`config.mk`:
```
export PLATFORM = ihp-sg13g2
export DESIGN_NAME = key_seq_unlock_flat
export DESIGN_NICKNAME = d
export VERILOG_FILES = /design/src/rtl/key_seq_unlock_if.sv /design/src/rtl/key_seq_unlock.sv /design/src/flat_wrapper.sv
export SDC_FILE = /design/constraint.sdc
export NUM_CORES = 1
export LEC_CHECK = 0
export BUFFER_PORTS_ARGS = -buffer_cell sg13g2_buf_4
export CORE_MARGIN = 30
export CORE_UTILIZATION = 45
export CTS_CLUSTER_DIAMETER = 30
export DETAILED_ROUTE_END_ITERATION = 8
export SETUP_SLACK_MARGIN = 0.4
export SLEW_MARGIN = 20
export SYNTH_ARGS = -nofsm -noshare
export SYNTH_HDL_FRONTEND = slang
export SYNTH_SLANG_ARGS = --single-unit
```
`constraint.sdc`:
```
create_clock -name CLK -period 2.6 [get_ports CLK]
set_clock_uncertainty 0.05 [all_clocks]
set_input_delay 0.13 -clock CLK [delete_from_list [all_inputs] [get_ports CLK]]
set_output_delay 0.13 -clock CLK [all_outputs]
set_load 0.01 [all_outputs]
```
`src/rtl/key_seq_unlock_if.sv`:
```
// key_seq_unlock_if: key entry command inputs and unlock status outputs
interface key_seq_unlock_if #(
  parameter int MODE_W   = 1,
  parameter int MAX_FAIL = 3
);
  localparam int FW = $clog2(MAX_FAIL + 1);
  logic              INPUT_KEY;
  logic              VALID_CMD;
  logic              CLEAR;
  logic              ACTIVE;
  logic [MODE_W-1:0] MODE;
  logic              LOCKED;
  logic [FW-1:0]     FAIL_CNT;
  modport master (output INPUT_KEY, VALID_CMD, CLEAR, input ACTIVE, MODE, LOCKED, FAIL_CNT);
  modport slave  (input INPUT_KEY, VALID_CMD, CLEAR, output ACTIVE, MODE, LOCKED, FAIL_CNT);
endinterface

```
`src/rtl/key_seq_unlock.sv`:
```
// key_seq_unlock: serial key sequence decoder with mode capture and timed lockout
module key_seq_unlock #(
  parameter int                  KEY_LEN     = 4,
  parameter logic [KEY_LEN-1:0]  KEY         = 4'b1010,
  parameter int                  MODE_W      = 1,
  parameter int                  MAX_FAIL    = 3,
  parameter int                  LOCK_CYCLES = 16
) (
  input logic             CLK,
  input logic             RESET,
  key_seq_unlock_if.slave bus
);
  localparam int IW = $clog2((KEY_LEN > MODE_W ? KEY_LEN : MODE_W) + 1);
  localparam int FW = $clog2(MAX_FAIL + 1);
  localparam int TW = $clog2(LOCK_CYCLES + 1);
  localparam logic [2:0] IDLE    = 3'd0;
  localparam logic [2:0] KEY_CHK = 3'd1;
  localparam logic [2:0] MODE_IN = 3'd2;
  localparam logic [2:0] ACT     = 3'd3;
  localparam logic [2:0] LOCKOUT = 3'd4;
  logic [2:0]        state, n_state;
  logic [IW-1:0]     idx, n_idx;
  logic [MODE_W-1:0] mreg, n_mreg, mode, n_mode, shifted;
  logic [TW-1:0]     timer, n_timer;
  logic [FW-1:0]     fail, n_fail;
  logic              active, n_active, locked, n_locked, key_bit;
  // expected key bit for the current index, most significant key bit first
  always_comb begin
    key_bit = 1'b0;
    for (int i = 0; i < KEY_LEN; i++)
      if (idx == IW'(i)) key_bit = KEY[KEY_LEN-1-i];
  end
  // next-state decode; outputs are registered straight from these values
  always_comb begin
    n_state  = state;
    n_idx    = idx;
    n_mreg   = mreg;
    n_mode   = mode;
    n_timer  = timer;
    n_fail   = fail;
    n_active = active;
    n_locked = locked;
    shifted  = MODE_W'({mreg, bus.INPUT_KEY});
    case (state)
      IDLE, KEY_CHK: begin
        if (bus.CLEAR) begin
          n_state = IDLE;
          n_idx   = '0;
          n_mreg  = '0;
        end else if (bus.VALID_CMD) begin
          if (bus.INPUT_KEY == key_bit) begin
            n_state = (idx == IW'(KEY_LEN - 1)) ? MODE_IN : KEY_CHK;
            n_idx   = (idx == IW'(KEY_LEN - 1)) ? '0 : idx + IW'(1);
          end else begin
            n_idx    = '0;
            n_fail   = fail + FW'(1);
            n_state  = (fail + FW'(1) == FW'(MAX_FAIL)) ? LOCKOUT : IDLE;
            n_locked = (fail + FW'(1) == FW'(MAX_FAIL));
            n_timer  = (fail + FW'(1) == FW'(MAX_FAIL)) ? TW'(LOCK_CYCLES - 1) : timer;
          end
        end
      end
      MODE_IN: begin
        if (bus.CLEAR) begin
          n_state = IDLE;
          n_idx   = '0;
          n_mreg  = '0;
        end else if (bus.VALID_CMD) begin
          n_mreg = shifted;
          if (idx == IW'(MODE_W - 1)) begin
            n_state  = ACT;
            n_idx    = '0;
            n_active = 1'b1;
            n_mode   = shifted;
            n_fail   = '0;
          end else begin
            n_idx = idx + IW'(1);
          end
        end
      end
      ACT: begin
        if (bus.CLEAR) begin
          n_state  = IDLE;
          n_active = 1'b0;
          n_mode   = '0;
          n_mreg   = '0;
        end
      end
      LOCKOUT: begin
        n_state  = (timer == '0) ? IDLE : LOCKOUT;
        n_locked = (timer != '0);
        n_fail   = (timer == '0) ? '0 : fail;
        n_timer  = (timer == '0) ? timer : timer - TW'(1);
      end
      default: n_state = IDLE;
    endcase
  end
  // state and output registers with asynchronous reset
  always_ff @(posedge CLK or posedge RESET) begin
    if (RESET) begin
      state  <= IDLE;
      idx    <= '0;
      mreg   <= '0;
      mode   <= '0;
      timer  <= '0;
      fail   <= '0;
      active <= 1'b0;
      locked <= 1'b0;
    end else begin
      state  <= n_state;
      idx    <= n_idx;
      mreg   <= n_mreg;
      mode   <= n_mode;
      timer  <= n_timer;
      fail   <= n_fail;
      active <= n_active;
      locked <= n_locked;
    end
  end
  assign bus.ACTIVE   = active;
  assign bus.MODE     = mode;
  assign bus.LOCKED   = locked;
  assign bus.FAIL_CNT = fail;
endmodule

```
`src/flat_wrapper.sv`:
```
// flat-port wrapper written by rule: the top's interface ports become plain ports
module key_seq_unlock_flat 
#(
  parameter int                  KEY_LEN     = 4,
  parameter logic [KEY_LEN-1:0]  KEY         = 4'b1010,
  parameter int                  MODE_W      = 1,
  parameter int                  MAX_FAIL    = 3,
  parameter int                  LOCK_CYCLES = 16
)
  (CLK, RESET, bus_INPUT_KEY, bus_VALID_CMD, bus_CLEAR, bus_ACTIVE, bus_MODE, bus_LOCKED, bus_FAIL_CNT);
  key_seq_unlock_if #(.MODE_W(MODE_W), .MAX_FAIL(MAX_FAIL)) bus_i ();
  input logic CLK;
  input logic RESET;
  input wire logic [$bits(bus_i.INPUT_KEY)-1:0] bus_INPUT_KEY;
  input wire logic [$bits(bus_i.VALID_CMD)-1:0] bus_VALID_CMD;
  input wire logic [$bits(bus_i.CLEAR)-1:0] bus_CLEAR;
  output wire logic [$bits(bus_i.ACTIVE)-1:0] bus_ACTIVE;
  output wire logic [$bits(bus_i.MODE)-1:0] bus_MODE;
  output wire logic [$bits(bus_i.LOCKED)-1:0] bus_LOCKED;
  output wire logic [$bits(bus_i.FAIL_CNT)-1:0] bus_FAIL_CNT;
  assign bus_i.INPUT_KEY = bus_INPUT_KEY;
  assign bus_i.VALID_CMD = bus_VALID_CMD;
  assign bus_i.CLEAR = bus_CLEAR;
  assign bus_ACTIVE = bus_i.ACTIVE;
  assign bus_MODE = bus_i.MODE;
  assign bus_LOCKED = bus_i.LOCKED;
  assign bus_FAIL_CNT = bus_i.FAIL_CNT;
  key_seq_unlock #(.KEY_LEN(KEY_LEN), .KEY(KEY), .MODE_W(MODE_W), .MAX_FAIL(MAX_FAIL), .LOCK_CYCLES(LOCK_CYCLES)) u_core (.CLK(CLK), .RESET(RESET), .bus(bus_i));
endmodule
```
==> results.json, run 1 <==
{
  "status": "complete, no violations",
  "grt_pass1_vias": 826,
  "track_usage_pct": 2.879,
  "synthSimpleGateAreaFrac_pct": 29.02,
  "critical_path_required_ns": 2.63,
  "instances_no_fill": 135,
  "p_per_area_nw_per_um2": 419.5,
  "drtIter0Drc": 70,
  "clk_pin_slew_worst_paths_ns": 0.05,
  "maxCapViolations": 0,
  "synth_nets": 125,
  "ys_seq_elements": 16,
  "yosysWarnings": 1,
  "port_buffers": 9,
  "critical_path_class": "flip-flop to flip-flop",
  "vdd_drop_max_mv": 2.325,
  "synth_top_area_share_pct": 45.10,
  "slew_violations": 0,
  "crit_top_cell": "nor2b_1",
  "path_buf_inv": 0,
  "clock-root-buffer": "buf_2",
  "cts_tree": "built",
  "finalNetCount": 142,
  "most-common-layout-cells": "16 x dfrbpq_1, 15 x nand2_1, 13 x o21ai_1",
  "slew_headroom_pct": 87.96,
  "n_tap_cell": 0,
  "avgSynthCellArea_sq_um": 14.48,
  "cp-end-kind": "flip-flop",
  "routed_wl_mm": 2.809,
  "area.growth.synth_to_final_pct": 9.603,
  "antenna_found_initial": 0,
  "routabilityCongestion": 0.4947,
  "antenna_cells": 0,
  "fmax_ghz": 0.8857,
  "muxShareOfSynthArea_pct": 3.132,
  "r2r_start": "u_core.state[1]",
  "clk_latency_ns": 0.19,
  "rsz0062_at_grt": "no",
  "cp_top_family": "simple AND/OR/NAND/NOR gates",
  "drv_fanout": 0,
  "antenna_left": 0,
  "grt_pass1_wl_mm": 4.536,
  "ctsResizeCount": 0,
  "synth_compound_area_share_pct": 16.38,
  "grt_max_degree": 9,
  "synth_largest_area_cell": "dfrbpq_1",
  "synth.area.top_cells": "dfrbpq_1 45%, o21ai_1 6.8%, nand2_1 6.3%, a21oi_1 6.3%, nor2_1 4.2%",
  "synth-xor-area-share_pct": 0.8351,
  "design.core.area_sq_um": 3716,
  "synth_area_sq_um": 1738,
  "setup_tns_ns": 0,
  "crit_fanout": 8,
  "io_pins": 10,
  "path_cells": "nor2b_1 > a22oi_1 > nor3_1 > nor2b_1 > mux2_1",
  "htree_num_levels": 2,
  "core.rowCount": 16,
  "place_inst": 130,
  "cp_slowest_cell": "dfrbpq_1",
  "p_leak_nw": 122.8,
  "vias_per_cell": 6.230,
  "hpwl_mm": 2.145,
  "numCtsBuffers": 5,
  "overflow": 0,
  "fp.dieArea_sq_um": 14920,
  "slowest_delay_ns": 0.26,
  "die_w_microns": 122.2,
  "final.fill_count": 215,
  "num_vias": 841,
  "ys_types": 24,
  "ctsHoldBuffers": 0,
  "cp.arrival_ns": 1.16,
  "period_share_pct": 43.42,
  "drc": 0,
  "synth_cells": 120,
  "final_common_cell": "dfrbpq_1",
  "cts_buffer_depth": 2,
  "fp.dieH_microns": 122.2,
  "setup_viol": 0,
  "seq_area_frac_synth_pct": 45.10,
  "first_pass_iters": 4,
  "final_layout_size_suffix_gt1_share_pct": 14.81,
  "clock_sinks": 16,
  "cts_setup_buffers": 0,
  "worstHoldPathType": "input pin to flip-flop",
  "critPathLaunch": "u_core.state[1]",
  "postLayoutCoreUtil_pct": 51.27,
  "min_from": "bus_VALID_CMD",
  "period_minus_slack_ns": 1.129,
  "synth_comb_area_leader": "simple AND/OR/NAND/NOR gates",
  "wl_per_cell_microns": 20.81,
  "worstMarginPinSlew_ns": 0.3020,
  "worstSetupStartpointType": "flip-flop",
  "initial_core_util_pct": 46.78,
  "hold_viol": 0
}
==> final timing paths <==
path | depth (start not counted) | slack, ns | to
setup / recovery | 5 | 1.47 | u_core.idx[0]
hold reg to reg | 2 | 0.25 | u_core.timer[4]
min in group asynchronous | 2 | 0.14 | u_core.idx[0]
hold / removal | 3 | 0.09 | u_core.state[0]
setup reg to reg | 5 | 1.47 | u_core.idx[0]
max in group asynchronous | 4 | 1.86 | u_core.bus.FAIL_CNT[1]
==> metrics by stage <==
step / total power, mW / setup slack, ns / cell area [sq um] / hold slack [ns]
2_1_floorplan: 0.6493 / 1.621 / 1738 / 0.1914
3_3_place_gp: 0.7101 / 1.495 / 1860 / 0.2359
3_5_place_dp: 0.7131 / 1.507 / 1860 / 0.2429
4_1_cts: 0.8047 / 1.482 / 1905 / 0.07301
5_1_grt: 0.8457 / 1.382 / 1905 / 0.08943
6_report: 0.7992 / 1.471 / 1905 / 0.08522
==> cells by family after synthesis <==
family	after synthesis
AOI/OAI and AO/OA	30
buffers and inverters	14
muxes	3
DFF	16
xor gates and xnor gates	1
and+or+nand+nor	56
==> report_power, final <==
part	internal, mW	total, mW	switching [mW]
sequential	0.423	0.475	0.0514
combinational	0.114	0.233	0.119
clock	0.0380	0.0914	0.0533
total	0.575	0.799	0.224
==> tightest hold or removal path, cell delays in order <==
cell	delay, ns
buf_4	0.07
o21ai_1	0.04
a21oi_1	0.06
==> cell usage after synthesis <==
| cell | number |
|---|---|
| dfrbpq_1 | 16 |
| nand2_1 | 15 |
| o21ai_1 | 13 |
| a21oi_1 | 12 |
| inv_1 | 12 |
| nor2_1 | 10 |
| nor2b_1 | 6 |
| a22oi_1 | 4 |
| nand2b_1 | 4 |
| nor3_1 | 4 |
| mux2_1 | 3 |
| nor4_1 | 3 |
| or2_1 | 3 |
| nand2_2 | 2 |
| nand3b_1 | 2 |
| nand4_1 | 2 |
| nor2_2 | 2 |
| a221oi_1 | 1 |
| buf_1 | 1 |
| buf_8 | 1 |
| nor4_2 | 1 |
| or2_2 | 1 |
| or3_1 | 1 |
| xnor2_1 | 1 |
==> cell type report <==
class	count	area [sq um]	share of cell area, %
multi-input combinational	90	858.2	45.05
timing repair buffer	12	152.4	8.000
sequential	16	783.8	41.14
clock buffer	5	45.36	2.381
inverter	12	65.32	3.429
==> metal layers <==
layer	vias to the layer above	wire length [microns]	track usage [%]
Metal5	-	0	0
Metal2	373	1368	6.637
Metal3	14	1363	5.045
Metal4	0	76	0
Metal1	454	-	-
==> flip-flops by register name (all words and copies together), names as in the netlist <==
name / cells
u_core.bus.MODE: 1
u_core.bus.FAIL_CNT: 2
u_core.bus.ACTIVE: 1
u_core.idx: 3
u_core.timer: 5
u_core.bus.LOCKED: 1
u_core.state: 3
No activity file was read; power rests on OpenSTA's default activity.
==> run 2: changes to the inputs <==
--- a/config.mk
+++ b/config.mk
@@ -10,6 +10,7 @@
 export CORE_UTILIZATION = 45
 export CTS_CLUSTER_DIAMETER = 30
 export DETAILED_ROUTE_END_ITERATION = 8
+export PLACE_DENSITY = 0.67
 export SETUP_SLACK_MARGIN = 0.4
 export SLEW_MARGIN = 20
 export SYNTH_ARGS = -nofsm -noshare
==> constraint.sdc (replaced) <==
create_clock -name CLK -period 1 [get_ports CLK]
set_clock_uncertainty 0.05 [all_clocks]
set_input_delay 0.05 -clock CLK [delete_from_list [all_inputs] [get_ports CLK]]
set_output_delay 0.05 -clock CLK [all_outputs]
set_load 0.01 [all_outputs]
==> results.json, run 2 (same netlist as run 1, synthesis figures left out) <==
{
  "setup_ws_ns": -0.02160,
  "most-common-layout-cells": "36 x buf_1, 13 x o21ai_1, 13 x buf_2",
  "metal2_length_mm": 2.176,
  "numCtsBuffers": 5,
  "total_power_mw": 2.689,
  "fp.dieH_microns": 122.2,
  "largest_reg_flops": 5,
  "status": "finished with violations",
  "critical_path_class": "flip-flop to flip-flop",
  "finalNetCount": 183,
  "slew_violations": 0,
  "setup_viol": 3,
  "first_pass_iters": 4,
  "routabilityCongestion": 0.4821,
  "routed_wl_mm": 3.824,
  "vias_per_cell": 5.760,
  "cts_buffer_depth": 2,
  "clk_pin_slew_worst_paths_ns": 0.05,
  "antenna_left": 0,
  "hold_viol": 0,
  "final_common_cell": "buf_1",
  "drtIter0Drc": 71,
  "clk_latency_ns": 0.19,
  "violations": "setup timing",
  "vdd_drop_max_mv": 8.226,
  "num_vias": 1031,
  "regMostFlops": "u_core.timer",
  "slowest_delay_ns": 0.20,
  "fmax_ghz": 0.9789,
  "antenna_cells": 0,
  "cp-end-kind": "flip-flop",
  "initial_core_util_pct": 46.78,
  "io_pins": 10,
  "cp.arrival_ns": 1.05,
  "worstMarginPinSlew_ns": 0.2055,
  "track_usage_pct": 3.581,
  "period_minus_slack_ns": 1.022,
  "worstSetupStartpointType": "flip-flop",
  "largestRegisters": "u_core.timer x5, u_core.idx x3, u_core.state x3",
  "cp_slowest_cell": "dfrbpq_2",
  "wl_metal4_microns": 138,
  "htree_num_levels": 2,
  "grt_pass1_wl_mm": 5.774,
  "port_buffers": 9,
  "die_w_microns": 122.2,
  "period_share_pct": 102.2,
  "core.rowCount": 16,
  "grt_max_degree": 9,
  "fp.dieArea_sq_um": 14920,
  "hpwl_mm": 2.475,
  "clock_sinks": 16,
  "rsz0062_at_grt": "yes",
  "drv_fanout": 0,
  "crit_fanout": 4,
  "grt_pass1_vias": 1000,
  "cts_tree": "built",
  "maxCapViolations": 0,
  "final.fill_count": 186,
  "overflow": 0,
  "drc": 0,
  "wl_per_cell_microns": 21.36,
  "ctsHoldBuffers": 0,
  "dr_wl_metal3_mm": 1.509,
  "antenna_found_initial": 0,
  "worstHoldPathType": "input pin to flip-flop",
  "path_buf_inv": 0,
  "cp_top_family": "simple AND/OR/NAND/NOR gates",
  "clock-root-buffer": "buf_2",
  "design.core.area_sq_um": 3716,
  "path_cells": "or2_1 > a21oi_2 > a221oi_1 > nor2_1 > mux2_1",
  "area.growth.synth_to_final_pct": 41.65,
  "p_leak_nw": 96.73,
  "critical_path_required_ns": 1.03,
  "p_per_area_nw_per_um2": 1092,
  "postLayoutCoreUtil_pct": 66.26,
  "n_tap_cell": 0,
  "final_layout_size_suffix_gt1_share_pct": 35.20,
  "slew_headroom_pct": 91.81
}
-- run 2: timing repair --
action / in CTS / in global routing
gates resized for setup: 21 / 15
pin swaps: 15 / 13
setup buffers: 17 / 10
endpoints found under the setup margin: 21 / 21
-- run 2: metrics by stage --
step	hold slack [ns]	cells	setup WS [ns]	area, sq um	TNS [ns]
finish	0.01350	179	-0.02160	2462	-0.05718
CTS	0.006293	169	0.006928	2321	0
global route	0.01605	179	-0.07556	2462	-0.3441
detailed placement	0.2098	144	0.01400	2012	0
global placement	0.2112	144	0.03280	2012	0
floorplan	0.1112	120	0.07491	1787	0
-- run 2: path summary, 6_finish.rpt --
kind | depth (start not counted) | endpoint | from | slack [ns]
min in group asynchronous | 2 | u_core.state[1] | RESET | 0.13
worst max-delay path | 5 | u_core.bus.FAIL_CNT[0] | u_core.idx[0] | -0.02
worst max register to register | 5 | u_core.bus.FAIL_CNT[0] | u_core.idx[0] | -0.02
worst min register to register | 2 | u_core.timer[4] | u_core.timer[4] | 0.25
worst min-delay path | 3 | u_core.state[0] | bus_VALID_CMD | 0.01
max in group asynchronous | 3 | u_core.state[0] | RESET | 0.56
-- run 2: report_power, final --
group	internal, mW	total [mW]	switching (mW)
registers	1.13	1.25	0.123
clock network	0.132	0.282	0.150
logic	0.648	1.16	0.507
-- run 2: cell type report --
| cell class | instances | area, sq um | share of cell area (%) |
|---|---|---|---|
| Multi-Input combinational cell | 90 | 963.4 | 39.13 |
| Sequential cell | 16 | 805.6 | 32.72 |
| Timing Repair Buffer | 53 | 558.8 | 22.70 |
| Clock buffer | 8 | 67.13 | 2.727 |
| Inverter | 12 | 67.13 | 2.727 |
-- run 2: worst register-to-register path, stage delays in order (launching register included) --
cell	delay [ns]
dfrbpq_2	0.20
or2_1	0.16
a21oi_2	0.07
a221oi_1	0.11
nor2_1	0.12
mux2_1	0.19
-- run 2: per-layer routing --
metal | part of all wire [%] | vias to the layer above | track usage (%)
Metal1 | - | 537 | -
Metal2 | 57 | 467 | 9.729
Metal3 | 39 | 27 | 4.970
Metal4 | 3.6 | 0 | 0.2255
Metal5 | 0 | - | 0
==> run 3: changes to the inputs <==
--- a/config.mk
+++ b/config.mk
@@ -10,6 +10,7 @@
 export CORE_UTILIZATION = 45
 export CTS_CLUSTER_DIAMETER = 30
 export DETAILED_ROUTE_END_ITERATION = 8
+export MAX_ROUTING_LAYER = Metal4
 export PLACE_DENSITY = 0.67
 export SETUP_SLACK_MARGIN = 0.4
 export SLEW_MARGIN = 20
==> results.json, run 3 (same netlist as run 1, synthesis figures left out) <==
{
  "status": "finished with violations",
  "violations": "setup timing",
  "num_vias": 1025,
  "clock-root-buffer": "buf_2",
  "rsz0062_at_grt": "yes",
  "fp.dieArea_sq_um": 14920,
  "routabilityCongestion": 0.5926,
  "dp_worst_setup_slack_ns": 0.01400,
  "dr_wl_metal3_mm": 1.510,
  "largest_reg_flops": 5,
  "worstSetupStartpointType": "flip-flop",
  "hpwl_mm": 2.475,
  "n_tap_cell": 0,
  "drtIter0Drc": 43,
  "finalNetCount": 183,
  "whs_path_depth": 3,
  "place_area_sq_um": 2012,
  "cp_top_family": "simple AND/OR/NAND/NOR gates",
  "reg2reg_slack_ns": -0.02,
  "worstMarginPinSlew_ns": 0.2045,
  "swShare_pct": 28.98,
  "fin_area_sq_um": 2462,
  "regMostFlops": "u_core.timer",
  "setup_ws_ns": -0.02060,
  "fin_hold_ws_ns": 0.01499,
  "total_power_mw": 2.688,
  "core.rowCount": 16,
  "routed_wl_mm": 3.833,
  "drc": 0,
  "slowest_delay_ns": 0.21,
  "track_usage_pct": 4.984,
  "cts_buffer_depth": 2,
  "cp.depth": 5,
  "vdd_drop_max_mv": 8.223,
  "final_layout_size_suffix_gt1_share_pct": 35.20,
  "final_common_cell": "buf_1",
  "vias_per_cell": 5.726,
  "antenna_found_initial": 0,
  "antenna_cells": 0,
  "cp.arrival_ns": 1.05,
  "power_frac_clock_pct": 10.5,
  "largestRegisters": "u_core.timer x5, u_core.idx x3, u_core.state x3",
  "clock_sinks": 16,
  "metal2_length_mm": 2.146,
  "period_minus_slack_ns": 1.021,
  "area.growth.synth_to_final_pct": 41.65,
  "first_pass_iters": 6,
  "crit_fanout": 4,
  "io_pins": 10,
  "wl_per_cell_microns": 21.41,
  "p_sw_mw": 0.7792,
  "worstHoldPathType": "input pin to flip-flop",
  "fp.dieH_microns": 122.2,
  "clk_latency_ns": 0.19,
  "antenna_left": 0,
  "seqPwrFrac_pct": 46.6,
  "cp-end-kind": "flip-flop",
  "cts_tree": "built",
  "p_int_mw": 1.909,
  "period_share_pct": 102.1,
  "path_buf_inv": 0,
  "wl_metal4_microns": 175,
  "cp_slowest_cell": "dfrbpq_2",
  "htree_num_levels": 2,
  "postLayoutCoreUtil_pct": 66.26,
  "design.core.area_sq_um": 3716,
  "critical_path_required_ns": 1.03,
  "overflow": 0,
  "hold_viol": 0,
  "comb_power_share_pct": 42.9,
  "path_cells": "or2_1 > a21oi_2 > a221oi_1 > nor2_1 > mux2_1",
  "setup_viol": 3,
  "clk_pin_slew_worst_paths_ns": 0.05,
  "ctsHoldBuffers": 0,
  "drv_fanout": 0,
  "numCtsBuffers": 5,
  "grt_pass1_vias": 1007,
  "most-common-layout-cells": "36 x buf_1, 13 x o21ai_1, 13 x buf_2",
  "slew_violations": 0,
  "initial_core_util_pct": 46.78,
  "port_buffers": 9,
  "grt_max_degree": 9,
  "slew_headroom_pct": 91.84,
  "critical_path_class": "flip-flop to flip-flop",
  "maxCapViolations": 0,
  "p_leak_nw": 96.73,
  "r2r_cells": 5,
  "p_per_area_nw_per_um2": 1092,
  "grt_pass1_wl_mm": 5.788,
  "fmax_ghz": 0.9798,
  "die_w_microns": 122.2
}
-- run 3: cell counts in the layout (fill, tap and decap cells not counted) --
No cell type changed its count.
-- run 3: worst min-delay path: cells and delay by family --
kind	cells	cell delay [ns]
buf+inv	1	0.07
compound gates	2	0.10
-- run 3: power by group through the flow --
stage | clock (mW) | combinational [mW] | sequential, mW
after floorplan | 0 | 0.500 | 1.24
after global placement | 0 | 0.722 | 1.25
after detailed placement | 0 | 0.735 | 1.25
after CTS | 0.291 | 0.989 | 1.24
after global routing | 0.308 | 1.25 | 1.27
final | 0.282 | 1.15 | 1.25
-- run 3: routing by layer --
layer,GRT usage [%],share of wire (%),up-vias
Metal1,-,-,537
Metal2,9.762,56,461
Metal5,-,0,-
Metal4,0.2255,4.6,0
Metal3,4.970,39,27
-- run 3: worst paths after layout --
check,startpoint,endpoint
setup / recovery,u_core.idx[0],u_core.bus.FAIL_CNT[0]
hold / removal,bus_VALID_CMD,u_core.state[0]
setup reg to reg,u_core.idx[0],u_core.bus.FAIL_CNT[0]
hold reg to reg,u_core.timer[4],u_core.timer[4]
max in group asynchronous,RESET,u_core.bus.FAIL_CNT[0]
min in group asynchronous,RESET,u_core.state[1]
-- run 3: layout make-up --
class,instances,area (sq um)
clock buffer,8,67.13
timing repair buffer,53,558.8
sequential,16,805.6
multi-input combinational,90,963.4
inverter,12,67.13
fill,186,1254
-- run 3: repair_timing --
item / in CTS / in global routing
resized for setup: 21 / 15
pin swaps: 15 / 13
endpoints found under the setup margin: 21 / 21
setup buffers: 17 / 10
-- run 3: stage by stage --
| step | std cells | setup TNS, ns |
|---|---|---|
| final | 179 | -0.05445 |
| after global routing | 179 | -0.3441 |
| after detailed placement | 144 | 0 |
| after global placement | 144 | 0 |
| after CTS | 169 | 0 |
| after floorplan | 120 | 0 |
